--- config.mk ---
export PLATFORM = asap7
export DESIGN_NAME = fp_add_pipe
export DESIGN_NICKNAME = d
export VERILOG_FILES = /design/src/rtl/fp_add_pipe.sv
export SDC_FILE = /design/constraint.sdc
export NUM_CORES = 1
export LEC_CHECK = 0
export ABC_AREA = 1
export BUFFER_PORTS_ARGS = -buffer_cell BUFx2_ASAP7_75t_R
export CAP_MARGIN = 20
export CORE_UTILIZATION = 46
export CORNER = TC
export DETAILED_ROUTE_END_ITERATION = 16
export PLACE_DENSITY_LB_ADDON = 0.2
export SYNTH_ARGS = -nofsm -noshare
export SYNTH_HDL_FRONTEND = slang
export SYNTH_SLANG_ARGS = --single-unit
export TNS_END_PERCENT = 100
--- constraint.sdc ---
# times in ps, capacitances in fF
create_clock -name clk -period 1571 [get_ports clk]
set_clock_uncertainty 20 [all_clocks]
set_input_delay 314.2 -clock clk [delete_from_list [all_inputs] [get_ports clk]]
set_output_delay 314.2 -clock clk [all_outputs]
set_load 2 [all_outputs]
--- src/rtl/fp_add_pipe.sv ---
// ============================================================================
// Module      : fp_add_pipe
// Description : 3-stage pipelined IEEE-754 style adder/subtractor with RNE
//               rounding, flush-to-zero and a global stall. Define
//               FP_ADD_PIPE_FLAGS_EN to build the {invalid, overflow, inexact}
//               flag logic; otherwise flags read 3'b000.
// Revision    : 1.0 - initial release
// ============================================================================
`default_nettype none

module fp_add_pipe #(
    parameter int EXP_LEN  = 5,
    parameter int MANT_LEN = 10,
    localparam int FLOAT_LEN = 1 + EXP_LEN + MANT_LEN
) (
    input  logic                 clk,
    input  logic                 rst_n,
    input  logic                 in_valid,
    output logic                 in_ready,
    input  logic [FLOAT_LEN-1:0] a,
    input  logic [FLOAT_LEN-1:0] b,
    input  logic                 op_sub,
    output logic                 out_valid,
    input  logic                 out_ready,
    output logic [FLOAT_LEN-1:0] result,
    output logic [2:0]           flags
);

    localparam int E     = EXP_LEN;
    localparam int M     = MANT_LEN;
    localparam int SIG_W = M + 4;
    localparam int XW    = E + 2;
    localparam int LZW   = $clog2(SIG_W);
    localparam logic [E-1:0] c_exp_ones = '1;

    logic w_en;
    assign w_en      = out_ready || !out_valid;
    assign in_ready  = w_en;

    // ---------------- S1: unpack, special detect, align ----------------
    logic           w_sa, w_sb, w_nan_a, w_nan_b, w_inf_a, w_inf_b, w_a_ge, w_lost;
    logic [E-1:0]   w_ea, w_eb, w_efa, w_efb, w_es, w_diff;
    logic [M:0]     w_siga, w_sigb, w_sig_s;
    logic [SIG_W-1:0] w_s_ext, w_s_sh;

    logic             sign1_d, sub1_d, inv1_d, inf1_d, infs1_d;
    logic [E-1:0]     exp1_d;
    logic [SIG_W-1:0] sigl1_d, sigs1_d;

    assign w_sa    = a[FLOAT_LEN-1];
    assign w_sb    = b[FLOAT_LEN-1] ^ op_sub;
    assign w_ea    = a[FLOAT_LEN-2 -: E];
    assign w_eb    = b[FLOAT_LEN-2 -: E];
    assign w_nan_a = (w_ea == c_exp_ones) && (a[M-1:0] != '0);
    assign w_nan_b = (w_eb == c_exp_ones) && (b[M-1:0] != '0);
    assign w_inf_a = (w_ea == c_exp_ones) && (a[M-1:0] == '0);
    assign w_inf_b = (w_eb == c_exp_ones) && (b[M-1:0] == '0);
    assign w_siga  = {w_ea != '0, a[M-1:0]};
    assign w_sigb  = {w_eb != '0, b[M-1:0]};
    assign w_efa   = (w_ea == '0) ? E'(1) : w_ea;
    assign w_efb   = (w_eb == '0) ? E'(1) : w_eb;
    assign w_a_ge  = {w_efa, w_siga} >= {w_efb, w_sigb};

    assign sign1_d = w_a_ge ? w_sa : w_sb;
    assign exp1_d  = w_a_ge ? w_efa : w_efb;
    assign w_es    = w_a_ge ? w_efb : w_efa;
    assign w_sig_s = w_a_ge ? w_sigb : w_siga;
    assign sigl1_d = {(w_a_ge ? w_siga : w_sigb), 3'b000};
    assign w_diff  = exp1_d - w_es;

    // Everything pushed past the sticky position collapses into it.
    assign w_s_ext = {w_sig_s, 3'b000};
    assign w_s_sh  = w_s_ext >> w_diff;
    assign w_lost  = (w_s_ext & ~({SIG_W{1'b1}} << w_diff)) != '0;
    assign sigs1_d = {w_s_sh[SIG_W-1:1], w_s_sh[0] | w_lost};

    assign sub1_d  = w_sa != w_sb;
    assign inv1_d  = w_nan_a || w_nan_b || (w_inf_a && w_inf_b && (w_sa != w_sb));
    assign inf1_d  = w_inf_a || w_inf_b;
    assign infs1_d = w_inf_a ? w_sa : w_sb;

    logic             v1_q, sign1_q, sub1_q, inv1_q, inf1_q, infs1_q;
    logic [E-1:0]     exp1_q;
    logic [SIG_W-1:0] sigl1_q, sigs1_q;

    // ---------------- S2: add/subtract, normalize ----------------
    logic [SIG_W:0]   w_sum;
    logic [LZW-1:0]   w_lz;
    logic             sign2_d, zero2_d;
    logic [XW-1:0]    exp2_d;
    logic [SIG_W-1:0] norm2_d;

    assign w_sum = sub1_q ? ({1'b0, sigl1_q} - {1'b0, sigs1_q})
                          : ({1'b0, sigl1_q} + {1'b0, sigs1_q});

    always_comb begin
        w_lz = '0;
        for (int i = 0; i < SIG_W; i++) begin
            if (w_sum[i]) w_lz = LZW'(SIG_W - 1 - i);
        end
    end

    // Left shifts beyond one only occur when alignment was <= 1, so no sticky is smeared.
    always_comb begin
        zero2_d = (w_sum == '0);
        sign2_d = (zero2_d && sub1_q) ? 1'b0 : sign1_q;
        if (w_sum[SIG_W]) begin
            norm2_d = {w_sum[SIG_W:2], w_sum[1] | w_sum[0]};
            exp2_d  = {2'b00, exp1_q} + XW'(1);
        end else begin
            norm2_d = w_sum[SIG_W-1:0] << w_lz;
            exp2_d  = {2'b00, exp1_q} - XW'(w_lz);
        end
    end

    logic             v2_q, sign2_q, zero2_q, inv2_q, inf2_q, infs2_q;
    logic [XW-1:0]    exp2_q;
    logic [SIG_W-1:0] norm2_q;

    // ---------------- S3: round to nearest even, pack ----------------
    logic           w_g, w_rs, w_up, w_ovf, w_unf;
    logic [M+1:0]   w_sig_r;
    logic [XW-1:0]  w_exp_r;
    logic [M-1:0]   w_mant_r;
    logic [FLOAT_LEN-1:0] res_d;

    assign w_g      = norm2_q[2];
    assign w_rs     = |norm2_q[1:0];
    assign w_up     = w_g && (w_rs || norm2_q[3]);
    assign w_sig_r  = {1'b0, norm2_q[SIG_W-1:3]} + (M+2)'(w_up);
    assign w_exp_r  = exp2_q + XW'(w_sig_r[M+1]);
    assign w_mant_r = w_sig_r[M+1] ? w_sig_r[M:1] : w_sig_r[M-1:0];
    assign w_ovf    = !w_exp_r[XW-1] && (w_exp_r >= {2'b00, c_exp_ones});
    assign w_unf    = w_exp_r[XW-1] || (w_exp_r == '0);

    always_comb begin
        res_d = {sign2_q, w_exp_r[E-1:0], w_mant_r};
        if (inv2_q)       res_d = {1'b0, c_exp_ones, 1'b1, {(M-1){1'b0}}};
        else if (inf2_q)  res_d = {infs2_q, c_exp_ones, {M{1'b0}}};
        else if (zero2_q) res_d = {sign2_q, {(E+M){1'b0}}};
        else if (w_ovf)   res_d = {sign2_q, c_exp_ones, {M{1'b0}}};
        else if (w_unf)   res_d = {sign2_q, {(E+M){1'b0}}};
    end

    logic                 v3_q;
    logic [FLOAT_LEN-1:0] result_q;

    always_ff @(posedge clk or negedge rst_n) begin
        if (!rst_n) begin
            v1_q <= 1'b0; sign1_q <= 1'b0; sub1_q <= 1'b0; inv1_q <= 1'b0;
            inf1_q <= 1'b0; infs1_q <= 1'b0; exp1_q <= '0; sigl1_q <= '0; sigs1_q <= '0;
            v2_q <= 1'b0; sign2_q <= 1'b0; zero2_q <= 1'b0; inv2_q <= 1'b0;
            inf2_q <= 1'b0; infs2_q <= 1'b0; exp2_q <= '0; norm2_q <= '0;
            v3_q <= 1'b0; result_q <= '0;
        end else if (w_en) begin
            v1_q    <= in_valid;
            sign1_q <= sign1_d;
            sub1_q  <= sub1_d;
            inv1_q  <= inv1_d;
            inf1_q  <= inf1_d;
            infs1_q <= infs1_d;
            exp1_q  <= exp1_d;
            sigl1_q <= sigl1_d;
            sigs1_q <= sigs1_d;
            v2_q    <= v1_q;
            sign2_q <= sign2_d;
            zero2_q <= zero2_d;
            inv2_q  <= inv1_q;
            inf2_q  <= inf1_q;
            infs2_q <= infs1_q;
            exp2_q  <= exp2_d;
            norm2_q <= norm2_d;
            v3_q    <= v2_q;
            result_q <= res_d;
        end
    end

    assign out_valid = v3_q;
    assign result    = result_q;

`ifdef FP_ADD_PIPE_FLAGS_EN
    logic [2:0] flg_d;
    logic [2:0] flags_q;

    always_comb begin
        flg_d = {2'b00, w_g || w_rs};
        if (inv2_q)                 flg_d = 3'b100;
        else if (inf2_q || zero2_q) flg_d = 3'b000;
        else if (w_ovf)             flg_d = 3'b011;
        else if (w_unf)             flg_d = 3'b001;
    end

    always_ff @(posedge clk or negedge rst_n) begin
        if (!rst_n)     flags_q <= 3'b000;
        else if (w_en)  flags_q <= flg_d;
    end

    assign flags = flags_q;
`else
    assign flags = 3'b000;
`endif

endmodule

`default_nettype wire

==> summary.md, run 1 <==
- **post-layout instance area** 138.0 um^2
- **cell-internal power** 0.2645 mW
- **buffer levels on the longest clock path** 2
- **fmax** 1185 MHz
- **RSZ-0062 raised after global routing** no
- **sequential standard cell area** 30.33 um^2
- **top-area cell type share of the netlist area** 23.70%
- **overall track demand over capacity in global routing** 9.132%
- **M4 wire length** 125 um
- **total clock sinks** 80
- **drc violations** 0
- **number of maximum-capacitance constraint violations** 0
- **maximum number of pins on one net before global-route repair** 69
- **power density over the cells** 4125 mW/mm^2
- **worst min path class** register to register
- **maximum net fanout on the critical path** 35
- **minimum setup slack in the final design** 726.8 ps
- **Hold Vio Cnt, Final** 0
- **post-layout minimum cycle time** 844.2 ps
- **Post-DP HPWL** 2070 um
- **setup_tns** 0 ps
- **gr ovfl total** 0
- **core region area** 273.9 um^2
- **total clock buffers created by CTS** 9
- **buffer count from post-CTS setup fixing** 0
- **TritonCTS clock tree** built
- **share of post-route cells with drive strength above 1** 19.64%
- **number of global-route vias before repair** 8504
- **overall die width** 18.68 um
- **result of the run** finished clean
- **number of fill cells in the layout** 1559
- **Worst Path Arrival** 871 ps
- **synthesis-stage register bit count** 80
- **Reg power frac** 19.9%
- **Mean Syn Cell Area** 0.1160 um^2
- **compound-cell area share of the yosys netlist** 32.69%
- **First-pass DRT Iterations** 4
- **number of antenna cells inserted** 0
- **number of placement rows** 61
- **crit path launch type** primary input
- **Area contributors post-synth** DFFASRHQNx1_ASAP7_75t_R (24%), OAI21x1_ASAP7_75t_R (10%), NOR2x1_ASAP7_75t_R (8.6%)
- **post-synthesis sequential area ratio** 23.70%
- **# resized after CTS** 0
- **fin crit share** 53.74%
- **insertion delay to the later sink of the worst-skew pair** 67 ps
- **Layout Area Growth over Synthesis** 7.861%
- **clock share of power** 7.2%
- **Initial Util** 46.72%
- **static leakage** 89.78 nW
- **final-stage net count** 1254
- **endpoint required time on the critical path** 1598 ps
- **Multi-input gate area** 85.41 um^2
- **CTS Root Buffer Type** BUFx4_ASAP7_75t_R
- **Cells after Synth** 1103
- **I/O pins** 58
- **Worst IR Drop VDD** 0.001972 V
- **yosys synthesis warning count** 1
- **die boundary height** 18.68 um
- **fraction of the mapped netlist area in simple logic gates** 27.78%
- **Slew Limit Fails** 0
- **logic gate share of total power** 72.9%
- **synthesized-area fraction occupied by xor and xnor cells** 5.275%
- **post-synth top area cell** DFFASRHQNx1_ASAP7_75t_R
- **total cell area at the placement stage** 135.6 um^2
- **number of buffers inserted by hold repair at cts** 0
- **Worst Setup End Kind** register
- **post-synthesis async set-or-reset flop share** 100.0%
- **routed wire length per instance** 1.886 um
- **number of input and output port buffers inserted** 54
- **top flip-flop cell by instance count after synthesis** DFFASRHQNx1_ASAP7_75t_R
- **Setup violations, final** 0
- **maximum level of the CTS H-tree** 3
- **wire length on M2** 996 um
- **library cells used by synthesis** 43
- **post-detailed-routing wire length** 2526 um
- **total via count in the routed design** 9208
- **total die area** 348.9 um^2
- **DRT iter0 DRCs** 220
- **clock-pin transition on the worst setup and hold timing paths** 28 ps
- **number of nets with antenna violations after routing** 0
- **worst slack, placed** 660.1 ps
- **drt via density** 6.877
- **final estimated routing congestion in global placement** 0.5899
- **switching fraction of total power** 53.53%
- **actual transition at the worst max-transition pin** 220.5 ps
- **WHS** 36.12 ps
- **adder-cell share of the synthesized area** 1.003%
- **startpoint-to-endpoint class of the critical path** primary input to register
- **switching component of the power** 0.3048 mW
- **Synth Cell Area** 128.0 um^2
- **global-route wire length before repair** 4168 um
- **relative max-transition margin** 31.09%
- **main combinational cell family by area after synthesis** compound AO/OA/AOI/OAI gates
- **M3 routed wirelength** 1358 um
state kept, by name (all words and copies together) (netlist names), 5 cells and up:
register,flops
exp1_q,5
sigl1_q,11
result,16
exp2_q,7
norm2_q,14
sigs1_q,14
synthesized netlist by cell type (6+ instances only):
master,count
OR3x1_ASAP7_75t_R,12
NAND3x1_ASAP7_75t_R,24
AND2x2_ASAP7_75t_R,48
BUFx2_ASAP7_75t_R,28
INVx2_ASAP7_75t_R,10
AND5x1_ASAP7_75t_R,7
NOR3x1_ASAP7_75t_R,6
AO32x1_ASAP7_75t_R,6
AOI22x1_ASAP7_75t_R,7
OAI21x1_ASAP7_75t_R,113
XNOR2x2_ASAP7_75t_R,12
DFFASRHQNx1_ASAP7_75t_R,80
XOR2x2_ASAP7_75t_R,29
BUFx6f_ASAP7_75t_R,8
NAND2x2_ASAP7_75t_R,8
AO21x1_ASAP7_75t_R,108
OA21x2_ASAP7_75t_R,30
NOR2x1_ASAP7_75t_R,126
NAND2x1_ASAP7_75t_R,100
AND3x1_ASAP7_75t_R,16
OAI22x1_ASAP7_75t_R,14
INVx1_ASAP7_75t_R,170
NOR2x2_ASAP7_75t_R,7
AOI21x1_ASAP7_75t_R,92
per-layer routing:
| metal | GRT usage (%) | vias to the layer above | part of all wire, % |
|---|---|---|---|
| M3 | 20.40 | 308 | 54 |
| M6 | 0 | 0 | 0 |
| M7 | 0 | - | 0 |
| M4 | 1.223 | 38 | 4.9 |
| M1 | - | 3729 | - |
| M2 | 20.63 | 5133 | 39 |
| M5 | 1.803 | 0 | 1.7 |
power groups by stage:
stage	sequential, mW	combinational [mW]	clock, mW
finish	0.113	0.415	0.0409
global placement	0.115	0.414	0
CTS	0.113	0.417	0.0416
detailed placement	0.115	0.416	0
global route	0.115	0.437	0.0433
floorplan	0.110	0.381	0
area by class of cell:
type	count	share of cell area, %
clock buffers	10	0.8134
clock inverters	6	0.9612
inverters	185	6.084
multi-input cells	796	61.88
flip-flops and latches	80	21.97
well taps	122	2.577
tie cells	83	2.630
repair buffers	57	3.084
path summary, 6_finish.rpt:
check / start / endpoint / slack (ps) / depth (start not counted)
setup / recovery: a[13] / sigs1_q[0]$_DFFE_PN0P_ / 727 / 17
hold / removal: result[5]$_DFFE_PN0P_ / result[5]$_DFFE_PN0P_ / 36 / 1
setup reg to reg: sigl1_q[3]$_DFFE_PN0P_ / exp2_q[4]$_DFFE_PN0P_ / 811 / 21
hold reg to reg: result[5]$_DFFE_PN0P_ / result[5]$_DFFE_PN0P_ / 36 / 1
max in group asynchronous: rst_n / sigs1_q[0]$_DFFE_PN0P_ / 1157 / 2
min in group asynchronous: rst_n / norm2_q[5]$_DFFE_PN0P_ / 236 / 1
layout by cell type (no fill, tap or decap), types with 6 or more instances in the layout:
| cell type | Yosys | layout |
|---|---|---|
| AND2x2_ASAP7_75t_R | 48 | 48 |
| AND3x1_ASAP7_75t_R | 16 | 16 |
| AND5x1_ASAP7_75t_R | 7 | 7 |
| AO21x1_ASAP7_75t_R | 108 | 108 |
| AO32x1_ASAP7_75t_R | 6 | 6 |
| AOI21x1_ASAP7_75t_R | 92 | 92 |
| AOI22x1_ASAP7_75t_R | 7 | 7 |
| BUFx2_ASAP7_75t_R | 28 | 54 |
| BUFx4_ASAP7_75t_R | 0 | 9 |
| DFFASRHQNx1_ASAP7_75t_R | 80 | 80 |
| INVx1_ASAP7_75t_R | 170 | 169 |
| INVx2_ASAP7_75t_R | 10 | 11 |
| NAND2x1_ASAP7_75t_R | 100 | 100 |
| NAND2x2_ASAP7_75t_R | 8 | 8 |
| NAND3x1_ASAP7_75t_R | 24 | 24 |
| NOR2x1_ASAP7_75t_R | 126 | 126 |
| NOR2x2_ASAP7_75t_R | 7 | 7 |
| NOR3x1_ASAP7_75t_R | 6 | 6 |
| OA21x2_ASAP7_75t_R | 30 | 30 |
| OAI21x1_ASAP7_75t_R | 113 | 113 |
| OAI22x1_ASAP7_75t_R | 14 | 14 |
| OR3x1_ASAP7_75t_R | 12 | 12 |
| TIEHIx1_ASAP7_75t_R | 1 | 80 |
| XNOR2x2_ASAP7_75t_R | 12 | 12 |
| XOR2x2_ASAP7_75t_R | 29 | 29 |
through the flow:
stage                     utilization [%]  total power, mW  std cells
final                               50.39           0.5694       1339
after floorplan                         -           0.4909       1184
after global placement              49.49           0.5290       1323
after CTS                           50.39           0.5716       1339
after global routing                50.39           0.5953       1339
after detailed placement            49.49           0.5314       1323
critical path: stages:
cell and delay (ps):
BUFx2_ASAP7_75t_R 24, NOR2x1_ASAP7_75t_R 21, AOI21x1_ASAP7_75t_R 24, XOR2x2_ASAP7_75t_R 72, NOR3x1_ASAP7_75t_R 30, OAI21x1_ASAP7_75t_R 42, NAND2x2_ASAP7_75t_R 62, OAI21x1_ASAP7_75t_R 37
OAI21x1_ASAP7_75t_R 18, XOR2x2_ASAP7_75t_R 62, INVx2_ASAP7_75t_R 55, OAI21x1_ASAP7_75t_R 26, AOI21x1_ASAP7_75t_R 18, NOR2x1_ASAP7_75t_R 15, OAI21x1_ASAP7_75t_R 14, NOR2x1_ASAP7_75t_R 15
AOI21x1_ASAP7_75t_R 12
cells by family after synthesis:
| group | after synthesis |
|---|---|
| compound gates | 382 |
| xor+xnor | 42 |
| fa+ha+maj | 7 |
| buf+inv | 225 |
| flops | 80 |
| other cells | 2 |
| simple gates | 365 |
Note: power is estimated with default switching activity, not from simulation.
==> run 2, diff against run 1 <==
- ABC_AREA: 1 -> 0
- clock period: 1571 -> 794 ps (I/O delays scaled with it)
==> run 2 against run 1 <==
  * Core utilization is 0.66 points lower
  * Sequential share of layout area is 1.8 points higher
  * Cell count is 11% lower
  * Combinational power is 38% higher
  * Count of clock-buffer cells in the layout is 1 higher
  * Die area is 5.9% lower
  * Cell area is 7.6% lower
  * Synthesized cell count is 11% lower
  * Wire length is 2.1% higher
  * Global-route usage is 0.40 points higher
==> summary.md, run 2 <==
- **result of the run** finished clean
- **main combinational cell family by area after synthesis** compound AO/OA/AOI/OAI gates
- **Cells after Synth** 985, -11%
- **FF-to-FF setup slack** 80 ps, -731 ps
- **library cells used by synthesis** 48, +12%
- **actual transition at the worst max-transition pin** 209.7 ps, -10.82 ps
- **top-area cell type share of the netlist area** 25.37%, +1.7 points
- **relative max-transition margin** 34.47%, +3.4 points
- **adder-cell share of the synthesized area** 2.171%, +1.2 points
- **fin crit share** 89.90%
- **clock-pin transition on the worst setup and hold timing paths** 28 ps, about the same
- **total clock sinks** 80, unchanged
- **top cell types by occurrence after synthesis** AO21x1_ASAP7_75t_R (117), INVx1_ASAP7_75t_R (104), DFFASRHQNx1_ASAP7_75t_R (80)
- **I/O pins** 58, unchanged
- **final estimated routing congestion in global placement** 0.5642, -4.4%
- **hold-critical path endpoint** out_valid$_DFFE_PN0P_
- **maximum number of pins on one net before global-route repair** 80, +16%
- **core region area** 256.3 um^2, -6.4%
- **yosys synthesis warning count** 1, unchanged
- **crit path launch type** register
- **drc violations** 0, unchanged
- **overall track demand over capacity in global routing** 9.533%, +0.40 points
- **buffer count from post-CTS setup fixing** 0, unchanged
- **number of nets with antenna violations after routing** 0, unchanged
- **power density over the cells** 6761 mW/mm^2, +64%
- **DRT iter0 DRCs** 263, +20%
- **post-layout instance area** 127.5 um^2, -7.6%
- **post-synth top area cell** DFFASRHQNx1_ASAP7_75t_R
- **First-pass DRT Iterations** 4, unchanged
- **total cell area at the placement stage** 125.6 um^2, -7.3%
- **Worst Path Arrival** 742 ps, -129 ps
- **WHS** 33.36 ps, -2.754 ps
- **startpoint-to-endpoint class of the critical path** register to register
- **Post-DP HPWL** 1992 um, -3.8%
- **Hold Vio Cnt, Final** 0, unchanged
- **Setup violations, final** 0, unchanged
- **final core utilization** 49.73%, -0.66 points
- **number of buffers inserted by hold repair at cts** 0, unchanged
- **buffer levels on the longest clock path** 2, unchanged
- **sequential standard cell area** 30.33 um^2, unchanged
- **number of placement rows** 59, -3.3%
- **number of input and output port buffers inserted** 54, unchanged
- **Initial Util** 46.63%, -0.083 points
- **die boundary height** 18.12 um, -3.0%
- **maximum level of the CTS H-tree** 3, unchanged
- **insertion delay to the later sink of the worst-skew pair** 67 ps, about the same
- **number of global-route vias before repair** 8279, -2.6%
- **post-layout minimum cycle time** 713.8 ps
- **Slew Limit Fails** 0, unchanged
- **Crit Reg-Reg Startpoint** sigs1_q[1]$_DFFE_PN0P_
- **Worst R2R Path Depth** 19, -9.5%
- **global-route wire length before repair** 4114 um, -1.3%
- **endpoint required time on the critical path** 823 ps, -776 ps
- **gr ovfl total** 0, unchanged
- **number of flip-flops in the largest register** 16, unchanged
- **commonest cells after routing, fill and taps aside** AO21x1_ASAP7_75t_R (117), INVx1_ASAP7_75t_R (103), DFFASRHQNx1_ASAP7_75t_R (80), TIEHIx1_ASAP7_75t_R (80)
- **maximum net fanout on the critical path** 19, -46%
- **number of fill cells in the layout** 1419, -9.0%
- **fmax** 1401 MHz
- **TritonCTS clock tree** built
- **number of cells on the worst hold path** 1, unchanged
- **total via count in the routed design** 9263, +0.60%
- **CTS Root Buffer Type** BUFx4_ASAP7_75t_R
- **drt via density** 7.777, +13%
- **final-stage net count** 1110, -11%
- **number of maximum-capacitance constraint violations** 0, unchanged
- **synthesized-area fraction occupied by xor and xnor cells** 5.513%, +0.24 points
- **worst min path class** register to register
- **top flip-flop cell by instance count after synthesis** DFFASRHQNx1_ASAP7_75t_R
- **source of the worst hold timing path** v2_q$_DFFE_PN0P_
- **minimum setup slack in the final design** 80.16 ps, -646.6 ps
- **Worst Setup End Kind** register
- **worst slack, placed** 86.69 ps, -573.4 ps
- **capture point of the worst reg-to-reg path** exp2_q[2]$_DFFE_PN0P_
- **Synth Cell Area** 119.5 um^2, -6.6%
- **share of post-route cells with drive strength above 1** 32.34%, +13 points
- **synthesis-stage register bit count** 80, unchanged
- **routed wire length per instance** 2.166 um, +15%
- **compound-cell area share of the yosys netlist** 34.63%, +1.9 points
- **fraction of the mapped netlist area in simple logic gates** 23.61%, -4.2 points
- **post-detailed-routing wire length** 2580 um, +2.1%
- **total clock buffers created by CTS** 9, unchanged
- **Multi-input gate area** 78.80 um^2, -7.7%
- **most common cell after layout, fill and taps aside** AO21x1_ASAP7_75t_R
- **RSZ-0062 raised after global routing** no
- **Worst IR Drop VDD** 0.002630 V, +33%
- **Layout Area Growth over Synthesis** 6.648%
- **post-synthesis sequential area ratio** 25.37%, +1.7 points
- **Mean Syn Cell Area** 0.1214 um^2, +4.6%
- **Area contributors post-synth** DFFASRHQNx1_ASAP7_75t_R (25%), AO21x1_ASAP7_75t_R (8.6%), AND2x2_ASAP7_75t_R (5.0%)
- **setup_tns** 0 ps, unchanged
- **most common cell in the netlist** AO21x1_ASAP7_75t_R
- **# resized after CTS** 0, unchanged
- **static leakage** 87.80 nW, -2.2%
- **number of antenna cells inserted** 0, unchanged
- **post-synthesis async set-or-reset flop share** 100.0%, unchanged
- **overall die width** 18.12 um, -3.0%
- **total die area** 328.3 um^2, -5.9%
run 2: worst max-delay path by stage:
stage	startpoint	end	slack, ps	cells past startpoint
global route	sigs1_q[1]$_DFFE_PN0P_	exp2_q[2]$_DFFE_PN0P_	58	19
floorplan	sigs1_q[0]$_DFFE_PN0P_	exp2_q[2]$_DFFE_PN0P_	116	21
global placement	sigs1_q[1]$_DFFE_PN0P_	exp2_q[2]$_DFFE_PN0P_	90	19
detailed placement	sigs1_q[1]$_DFFE_PN0P_	exp2_q[2]$_DFFE_PN0P_	87	19
finish	sigs1_q[1]$_DFFE_PN0P_	exp2_q[2]$_DFFE_PN0P_	80	19
CTS	sigs1_q[1]$_DFFE_PN0P_	exp2_q[2]$_DFFE_PN0P_	84	19
run 2: final cells by class:
class	count	area share (%)
multi-input combinational	725	61.81
clock buffer	11	0.9378
sequential	80	23.79
tie	83	2.848
clock inverter	5	0.5261
tap	118	2.699
timing repair buffer	63	3.705
inverter	106	3.683
run 2: report_power, final:
group,total (mW),internal [mW],leakage [nW],switching [mW]
Clock,0.0755,0.0304,2.00,0.0450
Sequential,0.213,0.164,13.7,0.0485
Combinational,0.574,0.283,72.1,0.291
Total,0.862,0.478,87.8,0.384
run 2: logic make-up (layout without fill, tap and decap cells):
family,count (synthesis),after routing
compound gates,360,360
simple gates,307,307
other cells,2,83
xor+xnor,41,41
buf+inv,178,185
fa+ha+maj,17,17
flops,80,80
run 2: through the flow:
step / std cells / total power [mW]
floorplan: 1066 / 0.7288
global placement: 1175 / 0.7880
detailed placement: 1175 / 0.7897
CTS: 1191 / 0.8636
global route: 1191 / 0.8980
finish: 1191 / 0.8620
run 2: worst max-delay path, cell delays in order (launching register included):
cell and delay [ps]:
DFFASRHQNx1_ASAP7_75t_R 57, BUFx3_ASAP7_75t_R 28, AND3x1_ASAP7_75t_R 34, MAJx2_ASAP7_75t_R 32
INVx1_ASAP7_75t_R 14, FAx1_ASAP7_75t_R 22, INVx1_ASAP7_75t_R 21, MAJx2_ASAP7_75t_R 32
AO221x1_ASAP7_75t_R 42, AND4x1_ASAP7_75t_R 23, OR5x1_ASAP7_75t_R 43, AND3x1_ASAP7_75t_R 24
XOR2x2_ASAP7_75t_R 35, OA211x2_ASAP7_75t_R 59, INVx3_ASAP7_75t_R 38, FAx1_ASAP7_75t_R 45
XNOR2x2_ASAP7_75t_R 45, OA21x2_ASAP7_75t_R 24, XOR2x2_ASAP7_75t_R 33, AO21x1_ASAP7_75t_R 18
run 2: per-layer routing:
metal / GRT usage, % / wire length [um] / share of wire (%) / up-vias
M5: 2.097 / 52 / 2.0 / 0
M7: 0 / 0 / 0 / -
M2: 22.29 / 1000 / 39 / 5171
M4: 1.476 / 180 / 7.0 / 45
M3: 20.37 / 1347 / 52 / 459
M6: 0 / 0 / 0 / 0
M1: - / - / - / 3588
==> run 3, diff against run 2 <==
- BUFFER_PORTS_ARGS: -buffer_cell BUFx2_ASAP7_75t_R -> -buffer_cell BUFx4_ASAP7_75t_R
- CTS_CLUSTER_SIZE: not set -> 12
- clock period: 794 -> 655 ps (I/O delays scaled with it)
==> run 3 against run 2 <==
  * Via count up 1.5%
  * Critical endpoint unchanged
  * Clock power up 25%
  * Worst setup slack got worse by 60 ps
  * Total power up 25%
  * Sequential share of layout area down 0.73 points
  * Critical path depth decreased by 1
  * Non-clock buffer count rose by 24
  * Combinational power is 27% higher
  * Sequential power grew 20%
  * Count of clock-buffer cells in the layout decreased by 1
  * Largest power group unchanged
  * Hold slack gained 0.079 ps
==> summary.md, run 3 (synthesized netlist as in run 2, its figures left out) <==
- **fin cells** 1215, +2.0%
- **I/O pins** 58, unchanged
- **static leakage** 94.96 nW, +8.2%
- **minimum setup slack in the final design** 20.16 ps, -60.00 ps
- **number of input and output port buffers inserted** 54, unchanged
- **startpoint-to-endpoint class of the critical path** register to register
- **drc violations** 0, unchanged
- **power density over the cells** 8215 mW/mm^2, +21%
- **cell type of the slowest stage on the worst timing path** DFFASRHQNx1_ASAP7_75t_R
- **number of global-route vias before repair** 8437, +1.9%
- **die boundary height** 18.12 um, unchanged
- **Setup violations, final** 0, unchanged
- **relative max-transition margin** 24.75%, -9.7 points
- **number of flip-flops in the largest register** 16, unchanged
- **setup_tns** 0 ps, unchanged
- **Worst Setup End Kind** register
- **DRT iter0 DRCs** 302, +15%
- **wire length on M2** 1010 um, +1.0%
- **cell count after placement** 1198, +2.0%
- **crit path launch type** register
- **post-detailed-routing wire length** 2610 um, +1.2%
- **post-layout minimum cycle time** 634.8 ps, -79.00 ps
- **Layout Area Growth over Synthesis** 10.03%
- **Worst Path Arrival** 664 ps, -79 ps
- **Crit path max-delay family** adder cells
- **final estimated routing congestion in global placement** 0.5689, +0.83%
- **fin crit share** 96.92%, +7.0 points
- **most common cell after layout, fill and taps aside** AO21x1_ASAP7_75t_R
- **Hold Vio Cnt, Final** 0, unchanged
- **number of nets with antenna violations after routing** 0, unchanged
- **clock-pin transition on the worst setup and hold timing paths** 29 ps, about the same
- **total via count in the routed design** 9405, +1.5%
- **Post-DP HPWL** 2023 um, +1.6%
- **RSZ-0062 raised after global routing** no
- **number of antenna cells inserted** 0, unchanged
- **CTS Root Buffer Type** BUFx4_ASAP7_75t_R
- **M3 routed wirelength** 1388 um, +3.0%
- **worst slack, placed** 18.23 ps, -68.46 ps
- **Total Power Consumption** 1.080 mW, +25%
- **First-pass DRT Iterations** 4, unchanged
- **Slew Limit Fails** 0, unchanged
- **M4 wire length** 165 um, -8.3%
- **share of post-route cells with drive strength above 1** 34.00%, +1.7 points
- **Worst IR Drop VDD** 0.003121 V, +19%
- **maximum net fanout on the critical path** 14, -5
- **number of placement rows** 59, unchanged
- **result of the run** finished clean
- **number of maximum-capacitance constraint violations** 0, unchanged
- **commonest cells after routing, fill and taps aside** AO21x1_ASAP7_75t_R (117), INVx1_ASAP7_75t_R (102), DFFASRHQNx1_ASAP7_75t_R (80), TIEHIx1_ASAP7_75t_R (80)
- **gr ovfl total** 0, unchanged
- **Initial Util** 46.63%, unchanged
- **worst path bufs/invs** 3, -1
- **maximum level of the CTS H-tree** 3, unchanged
- **final-stage net count** 1134, +2.2%
- **overall die width** 18.12 um, unchanged
- **overall track demand over capacity in global routing** 9.593%, +0.060 points
- **global-route wire length before repair** 4158 um, +1.1%
- **routed wire length per instance** 2.148 um, -0.84%
- **maximum number of pins on one net before global-route repair** 82, +2.5%
- **actual transition at the worst max-transition pin** 240.8 ps, +31.11 ps
- **total clock sinks** 80, unchanged
- **worst min path class** register to register
- **total clock buffers created by CTS** 9, unchanged
- **endpoint required time on the critical path** 684 ps, -139 ps
- **core region area** 256.3 um^2, unchanged
- **cells along the critical path** AND3x1 -> MAJx2 -> INVx2 -> FAx1 -> INVx1 -> MAJx2 -> AO221x1 -> AND4x1 -> OR5x1 -> AND3x1 -> XOR2x2 -> OA211x2 -> INVx5 -> FAx1 -> XNOR2x2 -> OA21x2 -> XOR2x2 -> AO21x1
- **fmax** 1575 MHz, +12%
- **TritonCTS clock tree** built
- **insertion delay to the later sink of the worst-skew pair** 67 ps, about the same
- **drt via density** 7.741, -0.47%
- **total die area** 328.3 um^2, unchanged
- **buffer levels on the longest clock path** 2, unchanged
- **slowest cell delay on critical path** 64 ps, +5 ps
run 3: changes by cell type in the layout (fill, tap and decap cells not counted), sizes merged:
cell / delta
INV: +1
BUF: +23
run 3: per-stage QoR:
stage	utilization (%)	instance area (um^2)	hold slack, ps
after floorplan	-	123.3	33.22
after global placement	50.51	129.5	36.46
after detailed placement	50.51	129.5	35.75
after CTS	51.27	131.4	33.89
after global routing	51.31	131.5	33.47
final	51.31	131.5	33.44
run 3: area by class of cell:
type / count / area, um^2
fillers: 1412 / 124.8
multi-input cells: 725 / 78.82
flip-flops and latches: 80 / 30.33
repair buffers: 87 / 8.631
inverters: 106 / 4.739
tie cells: 83 / 3.630
well taps: 118 / 3.441
clock buffers: 10 / 1.123
clock inverters: 6 / 0.8165
run 3: timing repair:
action / CTS / global route
hold buffers: 0 / 0
setup buffers: 0 / 1
endpoints found under the setup margin: 0 / 4
resized for setup: 0 / 1
run 3: metal layers:
| metal | track usage (%) | part of all wire (%) | vias up |
|---|---|---|---|
| M7 | 0 | 0 | - |
| M6 | 0 | 0 | 0 |
| M5 | 1.514 | 1.7 | 0 |
| M4 | 1.740 | 6.3 | 43 |
| M3 | 20.96 | 53 | 417 |
| M2 | 22.19 | 39 | 5308 |
| M1 | - | - | 3637 |
run 3: power breakdown:
group          internal (mW)  switching (mW)  total [mW]
registers              0.199          0.0575       0.256
clock network         0.0367          0.0580      0.0947
logic                  0.368           0.362       0.729
total                  0.603           0.477        1.08
run 3: worst paths after layout:
| check | startpoint | endpoint | slack [ps] | depth (start not counted) |
|---|---|---|---|---|
| max | sigs1_q[1]$_DFFE_PN0P_ | exp2_q[2]$_DFFE_PN0P_ | 20 | 18 |
| min | v1_q$_DFFE_PN0P_ | v2_q$_DFFE_PN0P_ | 33 | 1 |
| max reg2reg | sigs1_q[1]$_DFFE_PN0P_ | exp2_q[2]$_DFFE_PN0P_ | 20 | 18 |
| min reg2reg | v1_q$_DFFE_PN0P_ | v2_q$_DFFE_PN0P_ | 33 | 1 |
| max in group asynchronous | rst_n | v1_q$_DFFE_PN0P_ | 475 | 1 |
| min in group asynchronous | rst_n | sigs1_q[5]$_DFFE_PN0P_ | 69 | 1 |
run 3: worst register-to-register path, stage delays in order (launching register included):
cell	delay, ps
DFFASRHQNx1_ASAP7_75t_R	64
AND3x1_ASAP7_75t_R	35
MAJx2_ASAP7_75t_R	38
INVx2_ASAP7_75t_R	11
FAx1_ASAP7_75t_R	21
INVx1_ASAP7_75t_R	18
MAJx2_ASAP7_75t_R	30
AO221x1_ASAP7_75t_R	43
AND4x1_ASAP7_75t_R	23
OR5x1_ASAP7_75t_R	41
AND3x1_ASAP7_75t_R	23
XOR2x2_ASAP7_75t_R	41
OA211x2_ASAP7_75t_R	38
INVx5_ASAP7_75t_R	18
FAx1_ASAP7_75t_R	36
XNOR2x2_ASAP7_75t_R	43
OA21x2_ASAP7_75t_R	24
XOR2x2_ASAP7_75t_R	32
AO21x1_ASAP7_75t_R	18
